File: config.mk
export PLATFORM = asap7
export DESIGN_NAME = reconstructor_dividendo_flat
export DESIGN_NICKNAME = d
export VERILOG_FILES = /design/src/rtl/reconstructor_dividendo_if.sv /design/src/rtl/reconstructor_dividendo.sv /design/src/flat_wrapper.sv
export SDC_FILE = /design/constraint.sdc
export NUM_CORES = 1
export LEC_CHECK = 0
export BUFFER_PORTS_ARGS = -buffer_cell BUFx2_ASAP7_75t_R
export CAP_MARGIN = 10
export CORE_UTILIZATION = 30
export CORNER = TC
export CTS_BUF_LIST = BUFx4_ASAP7_75t_R BUFx8_ASAP7_75t_R
export DETAILED_ROUTE_END_ITERATION = 12
export MAX_ROUTING_LAYER = M5
export PLACE_DENSITY_LB_ADDON = 0.15
export SLEW_MARGIN = 20
export SYNTH_ARGS = -nofsm -noshare
export SYNTH_HDL_FRONTEND = slang
export SYNTH_SLANG_ARGS = --single-unit
File: constraint.sdc
# times in ps, capacitances in fF
create_clock -name clk -period 1200 [get_ports clk]
set_clock_uncertainty 15 [all_clocks]
set_input_delay 0 -clock clk [delete_from_list [all_inputs] [get_ports clk]]
set_output_delay 0 -clock clk [all_outputs]
set_load 3 [all_outputs]
File: src/rtl/reconstructor_dividendo_if.sv
// Request/result bundle for the dividend reconstructor: operands in, dividend and status out.
interface reconstructor_dividendo_if #(
  parameter int tamanyo = 32
);
  logic                   start;
  logic [tamanyo-1:0]     coc;
  logic [tamanyo-1:0]     denominador;
  logic [tamanyo-1:0]     res;
  logic [2*tamanyo-1:0]   numerador;
  logic                   done;
  logic                   busy;
  logic                   res_invalido;

  modport master (
    output start, coc, denominador, res,
    input  numerador, done, busy, res_invalido
  );

  modport slave (
    input  start, coc, denominador, res,
    output numerador, done, busy, res_invalido
  );
endinterface

File: src/rtl/reconstructor_dividendo.sv
// Rebuilds a dividend as coc*denominador+res with a serial shift-and-add multiplier
// (one quotient bit per cycle), flagging operand triples a divider could not produce.
module reconstructor_dividendo #(
  parameter int tamanyo = 32
) (
  input  logic clk,
  input  logic rst_n,
  reconstructor_dividendo_if.slave bus
);
  localparam int cnt_w = $clog2(tamanyo) + 1;

  typedef enum logic [1:0] {IDLE, CALC, FIN} state_t;

  state_t                 state_reg;
  logic [tamanyo-1:0]     coc_reg;
  logic [tamanyo-1:0]     den_reg;
  logic [tamanyo-1:0]     res_reg;
  logic [2*tamanyo-1:0]   acc_reg;
  logic [2*tamanyo-1:0]   den_sh_reg;
  logic [2*tamanyo-1:0]   numerador_reg;
  logic [cnt_w-1:0]       cnt_reg;
  logic                   done_reg;
  logic                   busy_reg;
  logic                   invalido_reg;
  logic                   accept;

  // Requests are only taken when idle or in the final cycle (back-to-back).
  assign accept = bus.start && (state_reg == IDLE || state_reg == FIN);

  always_ff @(posedge clk) begin
    if (!rst_n) begin
      state_reg     <= IDLE;
      coc_reg       <= '0;
      den_reg       <= '0;
      res_reg       <= '0;
      acc_reg       <= '0;
      den_sh_reg    <= '0;
      numerador_reg <= '0;
      cnt_reg       <= '0;
      done_reg      <= 1'b0;
      busy_reg      <= 1'b0;
      invalido_reg  <= 1'b0;
    end else begin
      done_reg     <= 1'b0;
      invalido_reg <= 1'b0;

      // The FIN cycle publishes the result; done/numerador appear on the following cycle.
      if (state_reg == FIN) begin
        done_reg      <= 1'b1;
        numerador_reg <= acc_reg;
        invalido_reg  <= (res_reg >= den_reg);
      end

      if (accept) begin
        coc_reg    <= bus.coc;
        den_reg    <= bus.denominador;
        res_reg    <= bus.res;
        acc_reg    <= {{tamanyo{1'b0}}, bus.res};
        den_sh_reg <= {{tamanyo{1'b0}}, bus.denominador};
        cnt_reg    <= '0;
        busy_reg   <= 1'b1;
        state_reg  <= CALC;
      end else begin
        case (state_reg)
          IDLE: begin
            busy_reg <= 1'b0;
          end
          CALC: begin
            if (coc_reg[0])
              acc_reg <= acc_reg + den_sh_reg;
            den_sh_reg <= den_sh_reg << 1;
            coc_reg    <= coc_reg >> 1;
            cnt_reg    <= cnt_reg + 1'b1;
            if (cnt_reg == cnt_w'(tamanyo - 1)) begin
              busy_reg  <= 1'b0;
              state_reg <= FIN;
            end
          end
          FIN: begin
            busy_reg  <= 1'b0;
            state_reg <= IDLE;
          end
          default: begin
            busy_reg  <= 1'b0;
            state_reg <= IDLE;
          end
        endcase
      end
    end
  end

  assign bus.numerador    = numerador_reg;
  assign bus.done         = done_reg;
  assign bus.busy         = busy_reg;
  assign bus.res_invalido = invalido_reg;
endmodule

File: src/flat_wrapper.sv
// flat-port wrapper written by rule: the top's interface ports become plain ports
module reconstructor_dividendo_flat 
#(
  parameter int tamanyo = 32
)
  (clk, rst_n, bus_start, bus_coc, bus_denominador, bus_res, bus_numerador, bus_done, bus_busy, bus_res_invalido);
  reconstructor_dividendo_if #(.tamanyo(tamanyo)) bus_i ();
  input  logic clk;
  input  logic rst_n;
  input wire logic [$bits(bus_i.start)-1:0] bus_start;
  input wire logic [$bits(bus_i.coc)-1:0] bus_coc;
  input wire logic [$bits(bus_i.denominador)-1:0] bus_denominador;
  input wire logic [$bits(bus_i.res)-1:0] bus_res;
  output wire logic [$bits(bus_i.numerador)-1:0] bus_numerador;
  output wire logic [$bits(bus_i.done)-1:0] bus_done;
  output wire logic [$bits(bus_i.busy)-1:0] bus_busy;
  output wire logic [$bits(bus_i.res_invalido)-1:0] bus_res_invalido;
  assign bus_i.start = bus_start;
  assign bus_i.coc = bus_coc;
  assign bus_i.denominador = bus_denominador;
  assign bus_i.res = bus_res;
  assign bus_numerador = bus_i.numerador;
  assign bus_done = bus_i.done;
  assign bus_busy = bus_i.busy;
  assign bus_res_invalido = bus_i.res_invalido;
  reconstructor_dividendo #(.tamanyo(tamanyo)) u_core (.clk(clk), .rst_n(rst_n), .bus(bus_i));
endmodule
==> metrics.csv, run 1 <==
metric;value;unit
synth_top_flop_cell;DFFHQNx1;
ys_warn_count;1;
first_iter_violations;618;
placedCellCount;2661;
m2Wirelength;3880;um
cp_max_fo;77;
die_x;33.4;um
leakage;332;nW
hold_path_depth;6;
rows;116;
setup_viol;0;
grtUsageTotal;11.9;%
synthesis.nets;2495;
dr_wl_m3;4050;um
yosysSeqAreaShare;29.4;%
top_layer_used;M5;
antenna_cells;0;
portBuffers;165;
cp_top_family;simple AND/OR/NAND/NOR gates;
cts_buffers;43;
synth_cells;2395;
wl_m4;551;um
stdcell_count;3248;
postPlaceCellArea;303;um^2
dr.pass1.iters;4;
clk_pin_slew;14;ps
r2r_start;u_core.state_reg[0];
outcome;finished clean;
slew_headroom;22.6;%
crit_path_top_delay_cell;DFFHQNx1;
internal-power;584;uW
clock-root-buffer;BUFx8;
drc_errors;0;
htree_levels;2;
cts_tree;built;
worstPathRequired;1266;ps
vias;24300;
routed_via_density;7.47;
reg2reg_slack;590;ps
grt_pass1_wl;12800;um
synthToLayoutAreaGrowth;18.8;%
fin_util;35.8;%
fmax;1640;MHz
switching_power;223;uW
ir_drop;0.000707;V
crit_chain;NAND2x1 > BUFx10 > BUFx24 > NAND2x1 > NOR2x1 > INVx1 > OR3x1 > AO221x1 > INVx1 > OR4x1;
totalWireLength;8680;um
die-area;1120;um^2
p_per_area;2290;nW/um^2
die_h;33.4;um
dp_slack;602;ps
fin_area;352;um^2
multi_input_area;184;um^2
cp.buffers_inverters;4;
synth_seq_cells;299;
p_clk_share;35.2;%
reg2reg_to;u_core.acc_reg[47];
route.antenna.remaining_nets;0;
syn_avg_cell_area;0.124;um^2
grt_start_max_net_pins;123;
n_fill_cell;4887;
start_util;30.2;%
async_reset_ff_share;0;%
hold_start;bus_start;
tightest_slew;248;ps
cts_num_sinks;299;
fin_setup_tns;0;ps
hold_viol;0;
hold_path_end;u_core.res_reg[27];
cts_resized;0;
seqCellArea;87.2;um^2
final_max_slew_viol_count;0;
grt_overflow;0;
final.period_utilization;50.9;%
endpoint_kind;flip-flop;
path_class;reg -> reg;
clock_latency;89;ps
max_stage_delay;133;ps
num_io_pins;166;
synth_area;296;um^2
synth.distinct_cells;46;
r2r_cells;10;
hpwl;6140;um
setup_ws;590;ps
critPathArrivalTime;676;ps
combPwrFrac;22.4;%
clockBufferDepth;3;
drive_gt1_share;53.2;%
wire_per_inst;2.67;um
p_seq_share;42.4;%
cap_violations;0;
core;983;um^2
crit_path_start_kind;flip-flop;
timing.final.crit_period;610;ps
num-nets-final;3029;
gp_congestion;0.641;
grt_pass1_vias;22200;
rsz0062_at_grt;no;
swShare;27.6;%
min_path_type;in -> reg;
synthesized netlist by cell type, types with 26 or more instances:
master	number	area, um^2
DFFHQNx1	299	87.2
NAND2x1	243	21.3
OA211x2	237	27.6
INVx1	222	9.71
BUFx2	162	11.8
OA21x2	130	13.3
AND2x2	127	11.1
AO21x1	118	10.3
OR2x2	81	7.09
XNOR2x2	81	13.0
OR3x1	78	6.82
NOR2x1	68	5.95
XOR2x2	62	9.94
AND4x1	59	6.02
AND3x1	48	4.20
MAJx2	44	5.77
OAI21x1	43	5.02
BUFx3	38	3.32
AO32x1	35	4.08
AO221x1	26	3.79
AOI21x1	26	3.03
OR4x1	26	2.65
metrics by stage:
stage | hold WS (ps) | power, mW
after global placement | 17.0 | 0.496
after global routing | 2.65 | 0.834
after detailed placement | 16.4 | 0.496
final | 7.82 | 0.807
after CTS | 0.124 | 0.811
after floorplan | -4.16 | 0.478
worst max-delay path by stage:
stage	start	to	slack, ps	cells past startpoint
after detailed placement	u_core.state_reg[0]	u_core.acc_reg[62]	602	7
after global routing	u_core.state_reg[0]	u_core.acc_reg[47]	583	10
final	u_core.state_reg[0]	u_core.acc_reg[47]	590	10
after floorplan	u_core.acc_reg[0]	u_core.acc_reg[62]	768	11
after CTS	u_core.state_reg[0]	u_core.acc_reg[62]	604	7
after global placement	u_core.state_reg[0]	u_core.acc_reg[62]	604	7
routing by layer:
metal / vias to the layer above / GRT usage (%)
M3: 1070 / 17.9
M2: 13600 / 23.2
M7: - / -
M4: 169 / 1.66
M6: 0 / -
M5: 0 / 1.73
M1: 9392 / -
kinds of logic after synthesis:
| logic type | Yosys count | share of synthesized area (%) |
|---|---|---|
| buffers and inverters | 427 | 8.59 |
| adders and majority gates | 45 | 2.02 |
| AOI/OAI and AO/OA | 696 | 27.5 |
| xor gates and xnor gates | 160 | 8.74 |
| DFF | 299 | 29.4 |
| and+or+nand+nor | 768 | 23.7 |
cell usage in the layout, fill, tap and decap left out, types with 59 or more instances in the layout:
| cell type | Yosys | routed |
|---|---|---|
| OA211x2 | 237 | 237 |
| XNOR2x2 | 81 | 81 |
| BUFx2 | 162 | 676 |
| AND4x1 | 59 | 59 |
| AND2x2 | 127 | 127 |
| OR2x2 | 81 | 81 |
| NOR2x1 | 68 | 68 |
| OR3x1 | 78 | 78 |
| XOR2x2 | 62 | 62 |
| DFFHQNx1 | 299 | 298 |
| INVx1 | 222 | 221 |
| AO21x1 | 118 | 117 |
| OA21x2 | 130 | 130 |
| NAND2x1 | 243 | 243 |
layout make-up:
type,count,area share (%)
multi-input cells,1669,52.2
flip-flops and latches,299,24.8
repair buffers,694,14.7
clock buffers,65,2.92
inverters,222,2.76
well taps,291,2.41
clock inverters,8,0.228
worst reg2reg max path, stage by stage, from the launching register on:
cell and delay [ps]:
DFFHQNx1 133, NAND2x1 32, BUFx10 36, BUFx24 53
NAND2x1 124, NOR2x1 73, INVx1 47, OR3x1 26
AO221x1 24, INVx1 8, OR4x1 32
what timing repair did:
action | CTS | global route
endpoints found under the setup margin | 0 | 0
hold endpoints to repair | 196 | 0
setup buffers | 0 | 0
hold buffers | 512 | 0
power by group through the flow:
stage          clock network, mW  logic (mW)  registers (mW)
2_1_floorplan                  0       0.143           0.335
5_1_grt                    0.301       0.190           0.343
6_report                   0.284       0.181           0.342
3_3_place_gp                   0       0.145           0.351
4_1_cts                    0.290       0.179           0.342
3_5_place_dp                   0       0.145           0.351
Note: power is estimated with default switching activity, not from simulation.
==> inputs of run 2 (changes only) <==
- clock period: 1200 -> 570 ps (I/O delays scaled with it)
==> run 2 against run 1 <==
Compared with the run above: first-iteration DRC count shrank 14%; clock-buffer cell count stayed put; routed wire length increased by 0.17%; worst hold slack gained 0.63 ps; global-route usage is 0.059 points lower; flip-flop and latch count unchanged; non-clock buffer count up 11; core utilization grew 0.080 points; largest cell class unchanged.
==> metrics.csv, run 2 (synthesis results as in run 1) <==
metric;value;unit;change
antenna_cells;0;;unchanged
min_path_type;in -> reg;;
cp_top_family;compound AO/OA/AOI/OAI gates;;
critPathArrivalTime;556;ps;-120 ps
postPlaceCellArea;304;um^2;+0.38%
portBuffers;165;;unchanged
n_fill_cell;4740;;-3.0%
core;983;um^2;unchanged
placedCellCount;2672;;+0.41%
endpoint_kind;flip-flop;;
drc_errors;0;;unchanged
stdcell_count;3258;;+0.31%
cp.buffers_inverters;1;;-3
clock-root-buffer;BUFx8;;
final_common_cell;BUFx2;;
slew_headroom;22.5;%;-0.087 points
p_per_area;4840;nW/um^2;+110%
fin_setup_tns;0;ps;unchanged
max_stage_delay;74;ps;-59 ps
reg2reg_slack;83;ps;-506 ps
tightest_slew;248;ps;+0.279 ps
num_io_pins;166;;unchanged
htree_levels;2;;unchanged
clockBufferDepth;3;;unchanged
wire_per_inst;2.67;um;-0.13%
rsz0062_at_grt;no;;
gp_congestion;0.664;;+3.5%
route.antenna.remaining_nets;0;;unchanged
leakage;334;nW;+0.62%
p_total;1.71;mW;+110%
grt_pass1_wl;12700;um;-0.76%
clock_latency;90;ps;about the same
setup_viol;0;;unchanged
final_max_slew_viol_count;0;;unchanged
totalWireLength;8700;um;+0.17%
fin_area;353;um^2;+0.22%
grtUsageTotal;11.9;%;-0.059 points
path_class;reg -> reg;;
hpwl;6120;um;-0.39%
rows;116;;unchanged
clk_pin_slew;14;ps;about the same
die-area;1120;um^2;unchanged
die_x;33.4;um;unchanged
crit_path_start_kind;flip-flop;;
num-nets-final;3039;;+0.33%
fmax;2050;MHz;+25%
hold_viol;0;;unchanged
worstPathRequired;639;ps;-627 ps
grt_overflow;0;;unchanged
cts_resized;0;;unchanged
cts_tree;built;;
cts_buffers;42;;-2.3%
grt_pass1_vias;22100;;-0.41%
dr.pass1.iters;5;;+1
timing.final.crit_period;487;ps;-124 ps
crit_chain;NOR2x1 > FAx1 > MAJx2 > OA211x2 > OR4x1 > NAND3x1 > AO21x1 > AO21x1 > XNOR2x2 > OA21x2 > OA211x2 > BUFx2;;
layout_common_cells;BUFx2 (677), DFFHQNx1 (298), NAND2x1 (243);;
die_h;33.4;um;unchanged
timing.hold.ws;8.45;ps;+0.628 ps
routed_via_density;7.52;;+0.68%
synthToLayoutAreaGrowth;19.1;%;
crit_path_top_delay_cell;DFFHQNx1;;
cp_max_fo;6;;-92%
outcome;finished clean;;
first_iter_violations;529;;-14%
ir_drop;0.00146;V;+110%
post-cts-setup-buffer-count;0;;unchanged
cts_num_sinks;299;;unchanged
cap_violations;0;;unchanged
grt_start_max_net_pins;123;;unchanged
final.period_utilization;85.4;%;+35 points
vias;24500;;+0.99%
start_util;30.2;%;unchanged
drive_gt1_share;53.4;%;+0.16 points
==> run 2: changes by cell type in the layout (fill, tap and decap cells not counted) <==
cell	previous run	this run
BUFx3	12	19
BUFx6f	2	7
BUFx4	16	12
BUFx8	50	54
INVx4	1	3
BUFx10	1	0
BUFx2	676	677
BUFx24	2	1
CKINVDCx5p33	1	0
INVx2	4	3
INVx3	3	2
==> run 2: layout make-up <==
type | instances | area [um^2] | share of cell area [%]
inverter | 222 | 9.72 | 2.76
timing repair buffer | 705 | 52.6 | 14.9
sequential | 299 | 87.2 | 24.7
clock inverter | 7 | 0.525 | 0.149
tap | 291 | 8.49 | 2.41
clock buffer | 65 | 10.6 | 3.00
multi-input combinational | 1669 | 184 | 52.1
==> run 2: worst paths after layout <==
path | from | end | cells past startpoint
hold reg to reg | u_core.cnt_reg[4] | u_core.cnt_reg[4] | 2
setup / recovery | u_core.den_sh_reg[0] | u_core.acc_reg[26] | 12
setup reg to reg | u_core.den_sh_reg[0] | u_core.acc_reg[26] | 12
hold / removal | bus_res[17] | u_core.res_reg[17] | 7
==> run 2: worst reg2reg max path, stage delays in order (launching register included) <==
cell,delay [ps]
DFFHQNx1,74
NOR2x1,24
FAx1,30
MAJx2,38
OA211x2,38
OR4x1,51
NAND3x1,30
AO21x1,32
AO21x1,35
XNOR2x2,39
OA21x2,23
OA211x2,31
BUFx2,21
==> run 2: metrics by stage <==
step                utilization (%)  worst slack, ps
floorplan                         -              138
global placement               30.9             91.8
detailed placement             30.9             92.5
CTS                            35.9             85.8
global route                   35.9             72.6
finish                         35.9             83.2
==> run 2: layer usage <==
metal | share of wire, % | up-vias | track usage (%) | wire length [um]
M7 | 0 | - | - | 0
M6 | 0 | 0 | - | 0
M5 | 2.3 | 0 | 1.78 | 197
M4 | 7.3 | 172 | 1.87 | 633
M3 | 45 | 1148 | 17.2 | 3930
M2 | 45 | 13800 | 23.6 | 3930
M1 | - | 9413 | - | -
==> run 2: timing repair <==
action                                  4_1_cts  5_1_grt
endpoints found under the setup margin        0        0
endpoints found under the hold margin       196        0
hold buffers                                513        0
==> run 2: report_power, final <==
part           internal [mW]  switching [mW]
combinational          0.216           0.168
clock                  0.357           0.251
sequential             0.667          0.0497
==> inputs of run 3 (changes only) <==
- CORE_UTILIZATION: 30 -> 45
- MAX_ROUTING_LAYER: M5 -> default
==> run 3 against run 2 <==
Compared with the run above: clock-buffer cell count shrank 5; global-route usage grew 0.27 points; non-clock buffer count shrank 58; flip-flop and latch count is the same; sequential power is essentially flat; combinational power shrank 2%; die area shrank 32%; sequential share of layout area grew 0.46 points; routed wire length shrank 9.5%; cell area shrank 1.8%; critical path depth shrank 2; critical path type unchanged; critical endpoint is now u_core.coc_reg[11]; largest power group unchanged.
==> metrics.csv, run 3 (synthesis results as in run 1) <==
metric;value;unit;change
clk_pin_slew;15;ps;about the same
final.period_utilization;81.3;%;-4.1 points
synthToLayoutAreaGrowth;16.9;%;
fin_setup_tns;0;ps;unchanged
slew_headroom;33.6;%;+11 points
leakage;329;nW;-1.5%
rows;94;;-19%
cp_top_family;buffers and inverters;;
final_max_slew_viol_count;0;;unchanged
endpoint_kind;flip-flop;;
n_fill_cell;3310;;-30%
cp_max_fo;55;;+49
routed_via_density;7.73;;+2.8%
grt_pass1_vias;22000;;-0.27%
dr_wl_m3;3670;um;-6.7%
final_common_cell;BUFx2;;
critPathArrivalTime;530;ps;-26 ps
core;650;um^2;-34%
fin_util;53.3;%;+17 points
grtUsageTotal;12.1;%;+0.27 points
p_per_area;4790;nW/um^2;-1.1%
worstPathRequired;636;ps;-3 ps
first_iter_violations;615;;+16%
clock_latency;86;ps;-3 ps
htree_levels;2;;unchanged
drc_errors;0;;unchanged
layout_common_cells;BUFx2 (617), DFFHQNx1 (298), NAND2x1 (243);;
hold_viol;0;;unchanged
antenna_cells;0;;unchanged
die_h;27.7;um;-17%
ir_drop;0.00172;V;+18%
totalWireLength;7870;um;-9.5%
m2Wirelength;3210;um;-18%
grt_overflow;0;;unchanged
cts_tree;built;;
die-area;765;um^2;-32%
cts_num_sinks;299;;unchanged
outcome;finished clean;;
start_util;45.6;%;+15 points
crit_path_start_kind;flip-flop;;
cp.buffers_inverters;5;;+4
setup_viol;0;;unchanged
portBuffers;165;;unchanged
path_class;reg -> reg;;
cts_buffers;40;;-4.8%
clock-root-buffer;BUFx8;;
drive_gt1_share;52.4;%;-0.98 points
timing.hold.ws;5.34;ps;-3.11 ps
wl_m4;802;um;+27%
max_stage_delay;92;ps;+18 ps
min_path_type;in -> reg;;
grt_pass1_wl;12000;um;-6.0%
vias;24300;;-0.90%
die_x;27.7;um;-17%
clockBufferDepth;3;;unchanged
dr.pass1.iters;4;;-1
hpwl;5530;um;-9.6%
rsz0062_at_grt;no;;
gp_congestion;0.611;;-7.9%
tightest_slew;212;ps;-35.6 ps
wire_per_inst;2.50;um;-6.2%
seqCellArea;87.2;um^2;unchanged
fmax;2160;MHz;+5.0%
num_io_pins;166;;unchanged
num-nets-final;2979;;-2.0%
grt_start_max_net_pins;123;;unchanged
reg2reg_slack;106;ps;+23 ps
crit_chain;BUFx3 > INVx2 > BUFx3 > AND2x2 > NAND2x1 > OA211x2 > AO21x1 > BUFx2 > AND2x2 > BUFx2;;
route.antenna.remaining_nets;0;;unchanged
cap_violations;0;;unchanged
multi_input_area;184;um^2;unchanged
timing.final.crit_period;464;ps;-23.1 ps
crit_path_top_delay_cell;AND2x2;;
run 3: cell count changes in the layout (fill, tap and decap cells not counted), sizes merged:
cell / delta
INV: +2
BUF: -63
run 3: final timing paths:
path	start	cells past startpoint	endpoint
setup reg to reg	u_core.state_reg[0]	10	u_core.coc_reg[11]
hold reg to reg	u_core.cnt_reg[4]	2	u_core.cnt_reg[4]
setup / recovery	u_core.state_reg[0]	10	u_core.coc_reg[11]
hold / removal	bus_res[2]	6	u_core.res_reg[2]
run 3: metrics by stage:
| stage | cell area [um^2] | std cells | power [mW] | worst slack [ps] |
|---|---|---|---|---|
| 6_report | 346 | 3142 | 1.66 | 106 |
| 5_1_grt | 346 | 3142 | 1.70 | 92.7 |
| 4_1_cts | 345 | 3140 | 1.66 | 110 |
| 3_5_place_dp | 302 | 2618 | 1.04 | 110 |
| 3_3_place_gp | 302 | 2618 | 1.04 | 116 |
| 2_1_floorplan | 296 | 2395 | 1.01 | 138 |
run 3: final cells by class:
cell class                 instances  share of cell area (%)
timing repair buffer             647                    14.0
multi-input combinational       1669                    53.0
inverter                         222                    2.81
sequential                       299                    25.2
clock inverter                     9                   0.189
tap                              236                    1.99
clock buffer                      60                    2.76
run 3: power by group:
part           leakage [nW]  switching (mW)  internal [mW]  total (mW)
clock                  13.5           0.241          0.323       0.565
sequential             66.7          0.0492          0.667       0.716
combinational           249           0.166          0.211       0.378
total                   329           0.457           1.20        1.66
run 3: repair_timing:
action                                 CTS  global route
setup buffers                            0             0
setup endpoints to repair                0             0
endpoints found under the hold margin  205             0
gates resized for setup                  0             0
hold buffers                           453             0
run 3: metal layers:
layer / track usage, % / part of all wire (%)
M7: 0 / 0
M3: 23.8 / 47
M5: 1.96 / 2.4
M6: 0 / 0.025
M4: 2.70 / 10
M2: 30.6 / 41
run 3: tightest hold or removal path, cell delays in order:
cell     delay (ps)
BUFx2            14
BUFx2            16
BUFx2            16
OR2x2            18
BUFx2            17
OA211x2          22
